===== src/rtl/mult_share_arbiter_if.sv =====
// Bundle of request, multiplier and response signals for mult_share_arbiter.
// The slave modport is the arbiter; the master modport is the surrounding logic.
interface mult_share_arbiter_if #(
  parameter int WIDTH = 28,
  parameter int CNTW  = 16
);
  logic                 req0_valid;
  logic                 req0_ready;
  logic [WIDTH-1:0]     req0_a;
  logic [WIDTH-1:0]     req0_b;
  logic                 req1_valid;
  logic                 req1_ready;
  logic [WIDTH-1:0]     req1_a;
  logic [WIDTH-1:0]     req1_b;
  logic [WIDTH-1:0]     mul_a;
  logic [WIDTH-1:0]     mul_b;
  logic [2*WIDTH-1:0]   mul_p;
  logic                 rsp0_valid;
  logic                 rsp1_valid;
  logic [2*WIDTH-1:0]   rsp_data;
  logic [CNTW-1:0]      done0_cnt;
  logic [CNTW-1:0]      done1_cnt;

  modport slave (
    input  req0_valid, req0_a, req0_b, req1_valid, req1_a, req1_b, mul_p,
    output req0_ready, req1_ready, mul_a, mul_b,
           rsp0_valid, rsp1_valid, rsp_data, done0_cnt, done1_cnt
  );

  modport master (
    output req0_valid, req0_a, req0_b, req1_valid, req1_a, req1_b, mul_p,
    input  req0_ready, req1_ready, mul_a, mul_b,
           rsp0_valid, rsp1_valid, rsp_data, done0_cnt, done1_cnt
  );
endinterface


===== src/rtl/mult_share_arbiter.sv =====
// Round-robin sharing of one registered multiplier between two requesters,
// with owner tags carried alongside the multiplier latency.
module mult_share_arbiter #(
  parameter int WIDTH = 28,
  parameter int LAT   = 1,
  parameter int CNTW  = 16
) (
  input  logic                clk,
  input  logic                rstn,
  mult_share_arbiter_if.slave bus
);

  logic              last_grant;
  logic              grant0;
  logic              grant1;
  logic [WIDTH-1:0]  a_q;
  logic [WIDTH-1:0]  b_q;
  logic [LAT:0]      tag_vld;
  logic [LAT:0]      tag_id;
  logic              rsp0_q;
  logic              rsp1_q;
  logic [CNTW-1:0]   cnt0_q;
  logic [CNTW-1:0]   cnt1_q;

  // Grants are built from the valids and last_grant only, never from a ready.
  always_comb begin
    grant0 = rstn & bus.req0_valid & (~bus.req1_valid | last_grant);
    grant1 = rstn & bus.req1_valid & (~bus.req0_valid | ~last_grant);
  end

  assign bus.req0_ready = grant0;
  assign bus.req1_ready = grant1;
  assign bus.mul_a      = a_q;
  assign bus.mul_b      = b_q;
  assign bus.rsp_data   = bus.mul_p;
  assign bus.rsp0_valid = rsp0_q;
  assign bus.rsp1_valid = rsp1_q;
  assign bus.done0_cnt  = cnt0_q;
  assign bus.done1_cnt  = cnt1_q;

  always_ff @(posedge clk or negedge rstn) begin
    if (!rstn) begin
      last_grant <= 1'b1;
      a_q        <= '0;
      b_q        <= '0;
      tag_vld    <= '0;
      tag_id     <= '0;
      rsp0_q     <= 1'b0;
      rsp1_q     <= 1'b0;
      cnt0_q     <= '0;
      cnt1_q     <= '0;
    end else begin
      if (grant0) begin
        a_q        <= bus.req0_a;
        b_q        <= bus.req0_b;
        last_grant <= 1'b0;
      end else if (grant1) begin
        a_q        <= bus.req1_a;
        b_q        <= bus.req1_b;
        last_grant <= 1'b1;
      end
      // Tag pipe never stalls; bubbles ride along as tag_vld=0.
      tag_vld <= {tag_vld[LAT-1:0], grant0 | grant1};
      tag_id  <= {tag_id[LAT-1:0], grant1};
      // Registered response lines up with the multiplier's extra output stage.
      rsp0_q  <= tag_vld[LAT] & ~tag_id[LAT];
      rsp1_q  <= tag_vld[LAT] &  tag_id[LAT];
      if (rsp0_q) cnt0_q <= cnt0_q + {{(CNTW-1){1'b0}}, 1'b1};
      if (rsp1_q) cnt1_q <= cnt1_q + {{(CNTW-1){1'b0}}, 1'b1};
    end
  end

endmodule

===== src/flat_wrapper.sv =====
// flat-port wrapper written by rule: the top's interface ports become plain ports
module mult_share_arbiter_flat 
#(
  parameter int WIDTH = 28,
  parameter int LAT   = 1,
  parameter int CNTW  = 16
)
  (clk, rstn, bus_req0_valid, bus_req0_a, bus_req0_b, bus_req1_valid, bus_req1_a, bus_req1_b, bus_mul_p, bus_req0_ready, bus_req1_ready, bus_mul_a, bus_mul_b, bus_rsp0_valid, bus_rsp1_valid, bus_rsp_data, bus_done0_cnt, bus_done1_cnt);
  mult_share_arbiter_if #(.WIDTH(WIDTH), .CNTW(CNTW)) bus_i ();
  input  logic clk;
  input  logic rstn;
  input wire logic [$bits(bus_i.req0_valid)-1:0] bus_req0_valid;
  input wire logic [$bits(bus_i.req0_a)-1:0] bus_req0_a;
  input wire logic [$bits(bus_i.req0_b)-1:0] bus_req0_b;
  input wire logic [$bits(bus_i.req1_valid)-1:0] bus_req1_valid;
  input wire logic [$bits(bus_i.req1_a)-1:0] bus_req1_a;
  input wire logic [$bits(bus_i.req1_b)-1:0] bus_req1_b;
  input wire logic [$bits(bus_i.mul_p)-1:0] bus_mul_p;
  output wire logic [$bits(bus_i.req0_ready)-1:0] bus_req0_ready;
  output wire logic [$bits(bus_i.req1_ready)-1:0] bus_req1_ready;
  output wire logic [$bits(bus_i.mul_a)-1:0] bus_mul_a;
  output wire logic [$bits(bus_i.mul_b)-1:0] bus_mul_b;
  output wire logic [$bits(bus_i.rsp0_valid)-1:0] bus_rsp0_valid;
  output wire logic [$bits(bus_i.rsp1_valid)-1:0] bus_rsp1_valid;
  output wire logic [$bits(bus_i.rsp_data)-1:0] bus_rsp_data;
  output wire logic [$bits(bus_i.done0_cnt)-1:0] bus_done0_cnt;
  output wire logic [$bits(bus_i.done1_cnt)-1:0] bus_done1_cnt;
  assign bus_i.req0_valid = bus_req0_valid;
  assign bus_i.req0_a = bus_req0_a;
  assign bus_i.req0_b = bus_req0_b;
  assign bus_i.req1_valid = bus_req1_valid;
  assign bus_i.req1_a = bus_req1_a;
  assign bus_i.req1_b = bus_req1_b;
  assign bus_i.mul_p = bus_mul_p;
  assign bus_req0_ready = bus_i.req0_ready;
  assign bus_req1_ready = bus_i.req1_ready;
  assign bus_mul_a = bus_i.mul_a;
  assign bus_mul_b = bus_i.mul_b;
  assign bus_rsp0_valid = bus_i.rsp0_valid;
  assign bus_rsp1_valid = bus_i.rsp1_valid;
  assign bus_rsp_data = bus_i.rsp_data;
  assign bus_done0_cnt = bus_i.done0_cnt;
  assign bus_done1_cnt = bus_i.done1_cnt;
  mult_share_arbiter #(.WIDTH(WIDTH), .LAT(LAT), .CNTW(CNTW)) u_core (.clk(clk), .rstn(rstn), .bus(bus_i));
endmodule

===== config.mk =====
export PLATFORM = ihp-sg13g2
export DESIGN_NAME = mult_share_arbiter_flat
export DESIGN_NICKNAME = d
export VERILOG_FILES = /design/src/rtl/mult_share_arbiter_if.sv /design/src/rtl/mult_share_arbiter.sv /design/src/flat_wrapper.sv
export SDC_FILE = /design/constraint.sdc
export NUM_CORES = 1
export LEC_CHECK = 0
export ABC_AREA = 0
export BUFFER_PORTS_ARGS = -buffer_cell sg13g2_buf_2
export CAP_MARGIN = 0
export CORE_ASPECT_RATIO = 0.75
export CORE_MARGIN = 25
export CORE_UTILIZATION = 40
export CTS_CLUSTER_SIZE = 6
export DETAILED_ROUTE_END_ITERATION = 8
export PLACE_DENSITY_LB_ADDON = 0.15
export SYNTH_ARGS = -nofsm -noshare
export SYNTH_HDL_FRONTEND = slang
export SYNTH_SLANG_ARGS = --single-unit

===== constraint.sdc =====
create_clock -name clk -period 1.23 [get_ports clk]
set_input_delay 0.0615 -clock clk [delete_from_list [all_inputs] [get_ports clk]]
set_output_delay 0.0615 -clock clk [all_outputs]
set_load 0.02 [all_outputs]

==> results of run 1 <==
-- worst max-delay path, delay by kind of cell --
family                 cells  cell delay [ns]
buffers and inverters      4             0.78
muxes                      2             0.30
AOI/OAI and AO/OA          1             0.12
and+or+nand+nor            1             0.05
-- worst min path at each step --
stage,from,end,slack [ns],depth (start not counted)
floorplan,rstn,u_core.bus.done0_cnt[0]$_DFFE_PN0P_,0.16,0
global placement,bus_mul_p[39],bus_rsp_data[39],0.12,0
detailed placement,bus_mul_p[39],bus_rsp_data[39],0.12,0
CTS,rstn,u_core.last_grant$_DFFE_PN1P_,0.007,3
global route,bus_req1_a[25],u_core.bus.mul_a[25]$_DFFE_PN0P_,0.007,3
finish,rstn,u_core.last_grant$_DFFE_PN1P_,0.01,3
-- metrics by stage --
step	hold slack (ns)	worst slack, ns	cell area, um^2
2_1_floorplan	0.159	0.0989	8140
3_3_place_gp	0.123	0.147	9880
3_5_place_dp	0.123	0.120	9880
4_1_cts	0.00663	0.0908	10700
5_1_grt	0.00742	0.00117	10700
6_report	0.0106	0.0930	10700
-- Yosys cell counts --
cell type / count / area share (%)
mux2_1: 112 / 25
xnor2_1: 22 / 3.9
xor2_1: 10 / 1.8
inv_1: 7 / 0.47
nor2b_1: 1 / 0.11
nand4_1: 8 / 1.1
o21ai_1: 2 / 0.22
dfrbpq_1: 95 / 57
nand2_1: 15 / 1.3
nor3_1: 4 / 0.45
buf_2: 2 / 0.22
nor2_1: 4 / 0.36
nand3_1: 6 / 0.67
a21o_1: 1 / 0.16
buf_1: 63 / 5.6
and2_1: 1 / 0.11
a21oi_1: 1 / 0.11
nor4_2: 2 / 0.53
buf_4: 4 / 0.71
-- cell type report --
cell class                 count  area, um^2
fill                        1077        9190
sequential                    95        4650
multi-input combinational    189        2910
timing repair buffer         250        2310
clock buffer                  17         749
inverter                       7        38.1
clock inverter                 1        5.44
-- cell families after synthesis --
logic type	Yosys count	share of synthesized area, %
flip-flops	95	57.2
AND/OR/NAND/NOR	41	4.64
XOR/XNOR	32	5.71
multiplexers	112	25.0
buffers and inverters	76	7.02
AO/OA/AOI/OAI	4	0.490
-- registers in the layout (all words and copies together) (netlist names) --
| name | cells |
|---|---|
| u_core.bus.mul_b | 28 |
| u_core.bus.rsp0_valid | 1 |
| u_core.tag_vld | 2 |
| u_core.tag_id | 2 |
| u_core.last_grant | 1 |
| u_core.bus.mul_a | 28 |
| u_core.bus.rsp1_valid | 1 |
| u_core.bus.done0_cnt | 16 |
| u_core.bus.done1_cnt | 16 |
-- what timing repair did --
action                     CTS  global route
setup endpoints to repair    0             1
hold endpoints to repair     2             0
hold buffers                 2             0
-- routing by layer --
layer,wire (um),up-vias
Metal3,8960,18
Metal1,-,1655
Metal4,76,0
Metal5,0,-
Metal2,9940,1405
-- where the power goes --
group	switching (mW)	internal, mW
clock	0.890	1.95
sequential	0.192	4.74
combinational	0.661	0.700
total	1.74	7.38
-- layout by cell type (no fill, tap or decap), types with 8 or more instances in the layout --
cell type and count:
buf_1 27, buf_16 16, buf_2 214, dfrbpq_1 95
inv_1 8, mux2_1 112, nand2_1 15, nand4_1 8
xnor2_1 22, xor2_1 10
==> impl_metrics.py, run 1 <==
metrics = {
    "run_status": {
        "status": "finished, violations left",
        "violations": "fanout limit",
    },
    "yosys": {
        "synth-seq-cells": 95,
        "synth_cells": 360,
        "syn-num-nets": 532,
        "synth.yosys.seq_area_share_pct": 57.2,
        "avgSynthCellArea_um2": 22.6,
        "ys_types": 19,
        "yosysWarnings": 1,
        "syn_area_mm2": 0.00814,
    },
    "clock_tree": {
        "cts-root-buf": "buf_8",
        "postCtsResizedCells": 0,
        "htree_levels": 4,
        "clk_pin_slew_ns": 0.03,
        "cts.path.max_buffers": 2,
        "clock_sinks": 95,
        "cts_tree": "done",
        "cts_setup_buffers": 0,
        "insertion_delay_ns": 0.30,
        "cts_buffers": 17,
    },
    "grt": {
        "overflow": 0,
        "grt_pass1_wl_um": 26800,
        "grt.metal3_usage_pct": 11.5,
        "grt_usage_pct": 6.67,
        "metal4_usage_pct": 0.104,
        "grt_max_degree": 17,
        "top_usage_layer": "Metal2",
        "grt_use_metal2_pct": 15.4,
        "grt_pass1_vias": 3557,
        "antenna_found_initial": 0,
    },
    "setup_path": {
        "r2r_start": "u_core.bus.done0_cnt[2]$_DFFE_PN0P_",
        "critPathArrivalTime_ns": 1.32,
        "crit_path_cell_trace": "dlygate4sd3_1 > buf_2 > nand2_1 > a21o_1 > buf_2 > buf_2 > mux2_1 > mux2_1",
        "startpoint_type": "input pin",
        "slowest_delay_ns": 0.37,
        "worst_path_most_repeated_cell": "buf_2",
        "crit_type": "in -> reg",
        "required_ns": 1.41,
        "crit_fanout": 8,
        "critical_path.endpoint_type": "flip-flop",
        "cp-startpoint": "bus_req0_valid",
        "cp_slowest_cell": "dlygate4sd3_1",
        "crit_path_end": "u_core.bus.mul_b[3]$_DFFE_PN0P_",
        "r2r_setup_slack_ns": 0.13,
        "reg2regPathDepth": 4,
        "r2r_end": "u_core.bus.done0_cnt[10]$_DFFE_PN0P_",
    },
    "power_and_ir_drop": {
        "total_leakage_power_nw": 659,
        "ir_worst_vdd_v": 0.00761,
        "power_per_cell_area_mw_per_mm2": 856,
        "power_mw": 9.13,
    },
    "timing": {
        "clock_skew_ns": 0.0104,
        "setup_viol": 0,
        "tns_ns": 0,
        "rsz0062_at_grt": "false",
        "tightest_slew_ns": 0.286,
        "report.final.hold_viol_count": 0,
        "max-slew-margin-rel_pct": 88.6,
        "min_period_ns": 1.14,
        "clock.fmax_mhz": 879,
        "drv_fanout": 1,
        "fin_crit_sh_pct": 92.4,
        "slew_violations": 0,
    },
    "detailed_routing": {
        "drc": 0,
        "drtPass1Iterations": 4,
        "num_vias": 3078,
        "drt-total-wl_um": 19000,
        "drt_iter0_drc": 115,
        "routedWlPerCell_um": 33.9,
        "via_per_inst": 5.51,
        "ant_nets": 0,
    },
    "floorplan": {
        "fp.dieH_um": 174,
        "taps": 0,
        "design.core.area_mm2": 0.0199,
        "dieArea_mm2": 0.0373,
        "rows": 32,
        "io_pins": 320,
        "die_width_um": 215,
        "start_util_pct": 41.0,
    },
    "final_layout": {
        "finalNetCount": 732,
        "syn_to_final_growth_pct": 31.1,
        "stdcell_count": 559,
        "finish.utilization_pct": 53.7,
        "drive_above_1_share_pct": 42.9,
        "antenna_cells": 0,
    },
    "flow_run": {
        "drv_cap": 0,
    },
    "placed_design": {
        "dpl.hpwl_um": 16100,
        "gp_congestion": 0.585,
        "dp_cells": 539,
        "io_buffers": 207,
    },
    "worst_hold_path": {
        "min_path_type": "in -> reg",
    },
}
(Power assumes the default switching activity.)
==> run 2, diff against run 1 <==
==> constraint.sdc (replaced) <==
create_clock -name clk -period 1.01 [get_ports clk]
set_input_delay 0.1515 -clock clk [delete_from_list [all_inputs] [get_ports clk]]
set_output_delay 0.1515 -clock clk [all_outputs]
set_load 0.02 [all_outputs]
==> impl_metrics.py, run 2 (synthesized netlist as in run 1, its figures left out) <==
metrics = {
    "detailed_routing": {
        "drc": 0,
        "via_per_inst": 5.42,
        "num_vias": 3370,
        "drtPass1Iterations": 4,
        "ant_nets": 0,
        "routedWlPerCell_um": 33.6,
        "drt_iter0_drc": 126,
        "drt-total-wl_um": 20900,
    },
    "power_and_ir_drop": {
        "p_clk_share_pct": 31.8,
        "internal_power_mw": 9.30,
        "power_mw": 11.6,
        "switching_power_mw": 2.28,
        "comb_power_share_pct": 16.5,
        "switching_share_pct": 19.7,
        "total_leakage_power_nw": 628,
        "seq_power_share_pct": 51.7,
        "ir_worst_vdd_v": 0.0108,
        "power_per_cell_area_mw_per_mm2": 1010,
    },
    "floorplan": {
        "die_width_um": 215,
        "start_util_pct": 41.0,
        "dieArea_mm2": 0.0373,
        "rows": 32,
        "taps": 0,
        "io_pins": 320,
        "fp.dieH_um": 174,
        "design.core.area_mm2": 0.0199,
    },
    "setup_path": {
        "critical_path.endpoint_type": "flip-flop",
        "required_ns": 1.19,
        "r2r_start": "u_core.last_grant$_DFFE_PN1P_",
        "crit_type": "reg -> reg",
        "critPathArrivalTime_ns": 1.19,
        "cp-startpoint": "u_core.last_grant$_DFFE_PN1P_",
        "crit_fanout": 6,
        "startpoint_type": "flip-flop",
    },
    "final_layout": {
        "syn_to_final_growth_pct": 40.9,
        "final_common_cell": "buf_2",
        "drive_above_1_share_pct": 44.9,
        "multi_input_area_mm2": 0.00295,
        "antenna_cells": 0,
        "finalNetCount": 781,
        "fillerInstances": 1007,
        "layout.area.seq_mm2": 0.00467,
        "finish.utilization_pct": 57.8,
        "layout_common_cells": "217 x buf_2, 112 x mux2_1, 84 x dfrbpq_1, 72 x buf_1, 22 x xnor2_1",
        "final_cell_area_mm2": 0.0115,
    },
    "grt": {
        "grt_usage_pct": 7.26,
        "grt_pass1_wl_um": 29200,
        "overflow": 0,
        "grt_max_degree": 17,
        "antenna_found_initial": 0,
        "grt_pass1_vias": 3823,
    },
    "timing": {
        "drv_fanout": 1,
        "tightest_slew_ns": 0.231,
        "setup_viol": 5,
        "report.final.hold_viol_count": 0,
        "clock_skew_ns": 0.00496,
        "clock.fmax_mhz": 983,
        "hold_ws_ns": 0.0786,
        "fin_crit_sh_pct": 101,
        "max-slew-margin-rel_pct": 90.8,
        "rsz0062_at_grt": "true",
        "slew_violations": 0,
        "min_period_ns": 1.02,
        "tns_ns": -0.0234,
        "layout_setup_ws_ns": -0.00736,
    },
    "clock_tree": {
        "htree_levels": 4,
        "cts_buffers": 17,
        "clk_pin_slew_ns": 0.03,
        "clock_sinks": 95,
        "cts.path.max_buffers": 2,
        "cts_tree": "done",
        "insertion_delay_ns": 0.30,
        "cts-root-buf": "buf_8",
        "cts_hold_buf": 0,
    },
    "placed_design": {
        "io_buffers": 207,
        "dpl.hpwl_um": 17300,
        "dpl_cell_area_mm2": 0.0103,
        "gp_congestion": 0.630,
    },
    "flow_run": {
        "drv_cap": 0,
    },
    "run_status": {
        "status": "finished, violations left",
        "violations": "fanout limit, setup timing",
    },
    "worst_hold_path": {
        "hp-start": "rstn",
        "min_path_type": "in -> reg",
    },
}
==> run 2: final timing paths <==
check / endpoint / cells after the start / slack (ns)
worst max-delay path: u_core.bus.mul_b[12]$_DFFE_PN0P_ / 6 / -0.007
worst min-delay path: u_core.last_grant$_DFFE_PN1P_ / 3 / 0.08
worst max register to register: u_core.bus.mul_b[12]$_DFFE_PN0P_ / 6 / -0.007
worst min register to register: u_core.tag_vld[1]$_DFF_PN0_ / 0 / 0.19
max in group asynchronous: u_core.bus.mul_b[1]$_DFFE_PN0P_ / 4 / 0.37
min in group asynchronous: u_core.bus.mul_a[15]$_DFFE_PN0P_ / 3 / 0.28
==> run 2: area by class of cell <==
type,instances,share of cell area (%)
sequential,95,40.7
multi-input combinational,189,25.7
clock inverter,1,0.0475
inverter,7,0.443
timing repair buffer,299,25.6
clock buffer,31,7.42
==> run 2: metrics by stage <==
step / std cells / worst slack (ns)
floorplan: 360 / -0.0393
global placement: 573 / -0.0328
detailed placement: 573 / -0.0552
CTS: 609 / -0.0228
global route: 622 / -0.0641
finish: 622 / -0.00736
==> run 2: routing by layer <==
metal	wire [um]	GRT usage [%]	up-vias
Metal2	10600	15.9	1574
Metal5	18	0	-
Metal4	48	0.0348	4
Metal1	-	-	1768
Metal3	10300	13.3	24
==> run 2: power groups by stage <==
stage	registers, mW	logic, mW	clock network (mW)
6_report	5.99	1.91	3.69
5_1_grt	6.03	2.05	3.92
4_1_cts	5.99	1.89	3.76
3_5_place_dp	6.02	1.86	0
3_3_place_gp	6.01	1.83	0
2_1_floorplan	6.35	0.677	0
==> run 2: worst max-delay path, cell delays in order (launching register included) <==
cell and delay [ns]:
dfrbpq_2 0.19, a21o_1 0.13, buf_8 0.09, buf_16 0.07
buf_2 0.12, mux2_1 0.18, mux2_1 0.12
==> run 2: timing repair <==
item | in CTS | in global routing
pin swaps | 1 | 15
gates resized for setup | 9 | 21
hold endpoints to repair | 0 | 0
setup buffers | 4 | 13
setup endpoints to repair | 1 | 60
cloned | 0 | 0
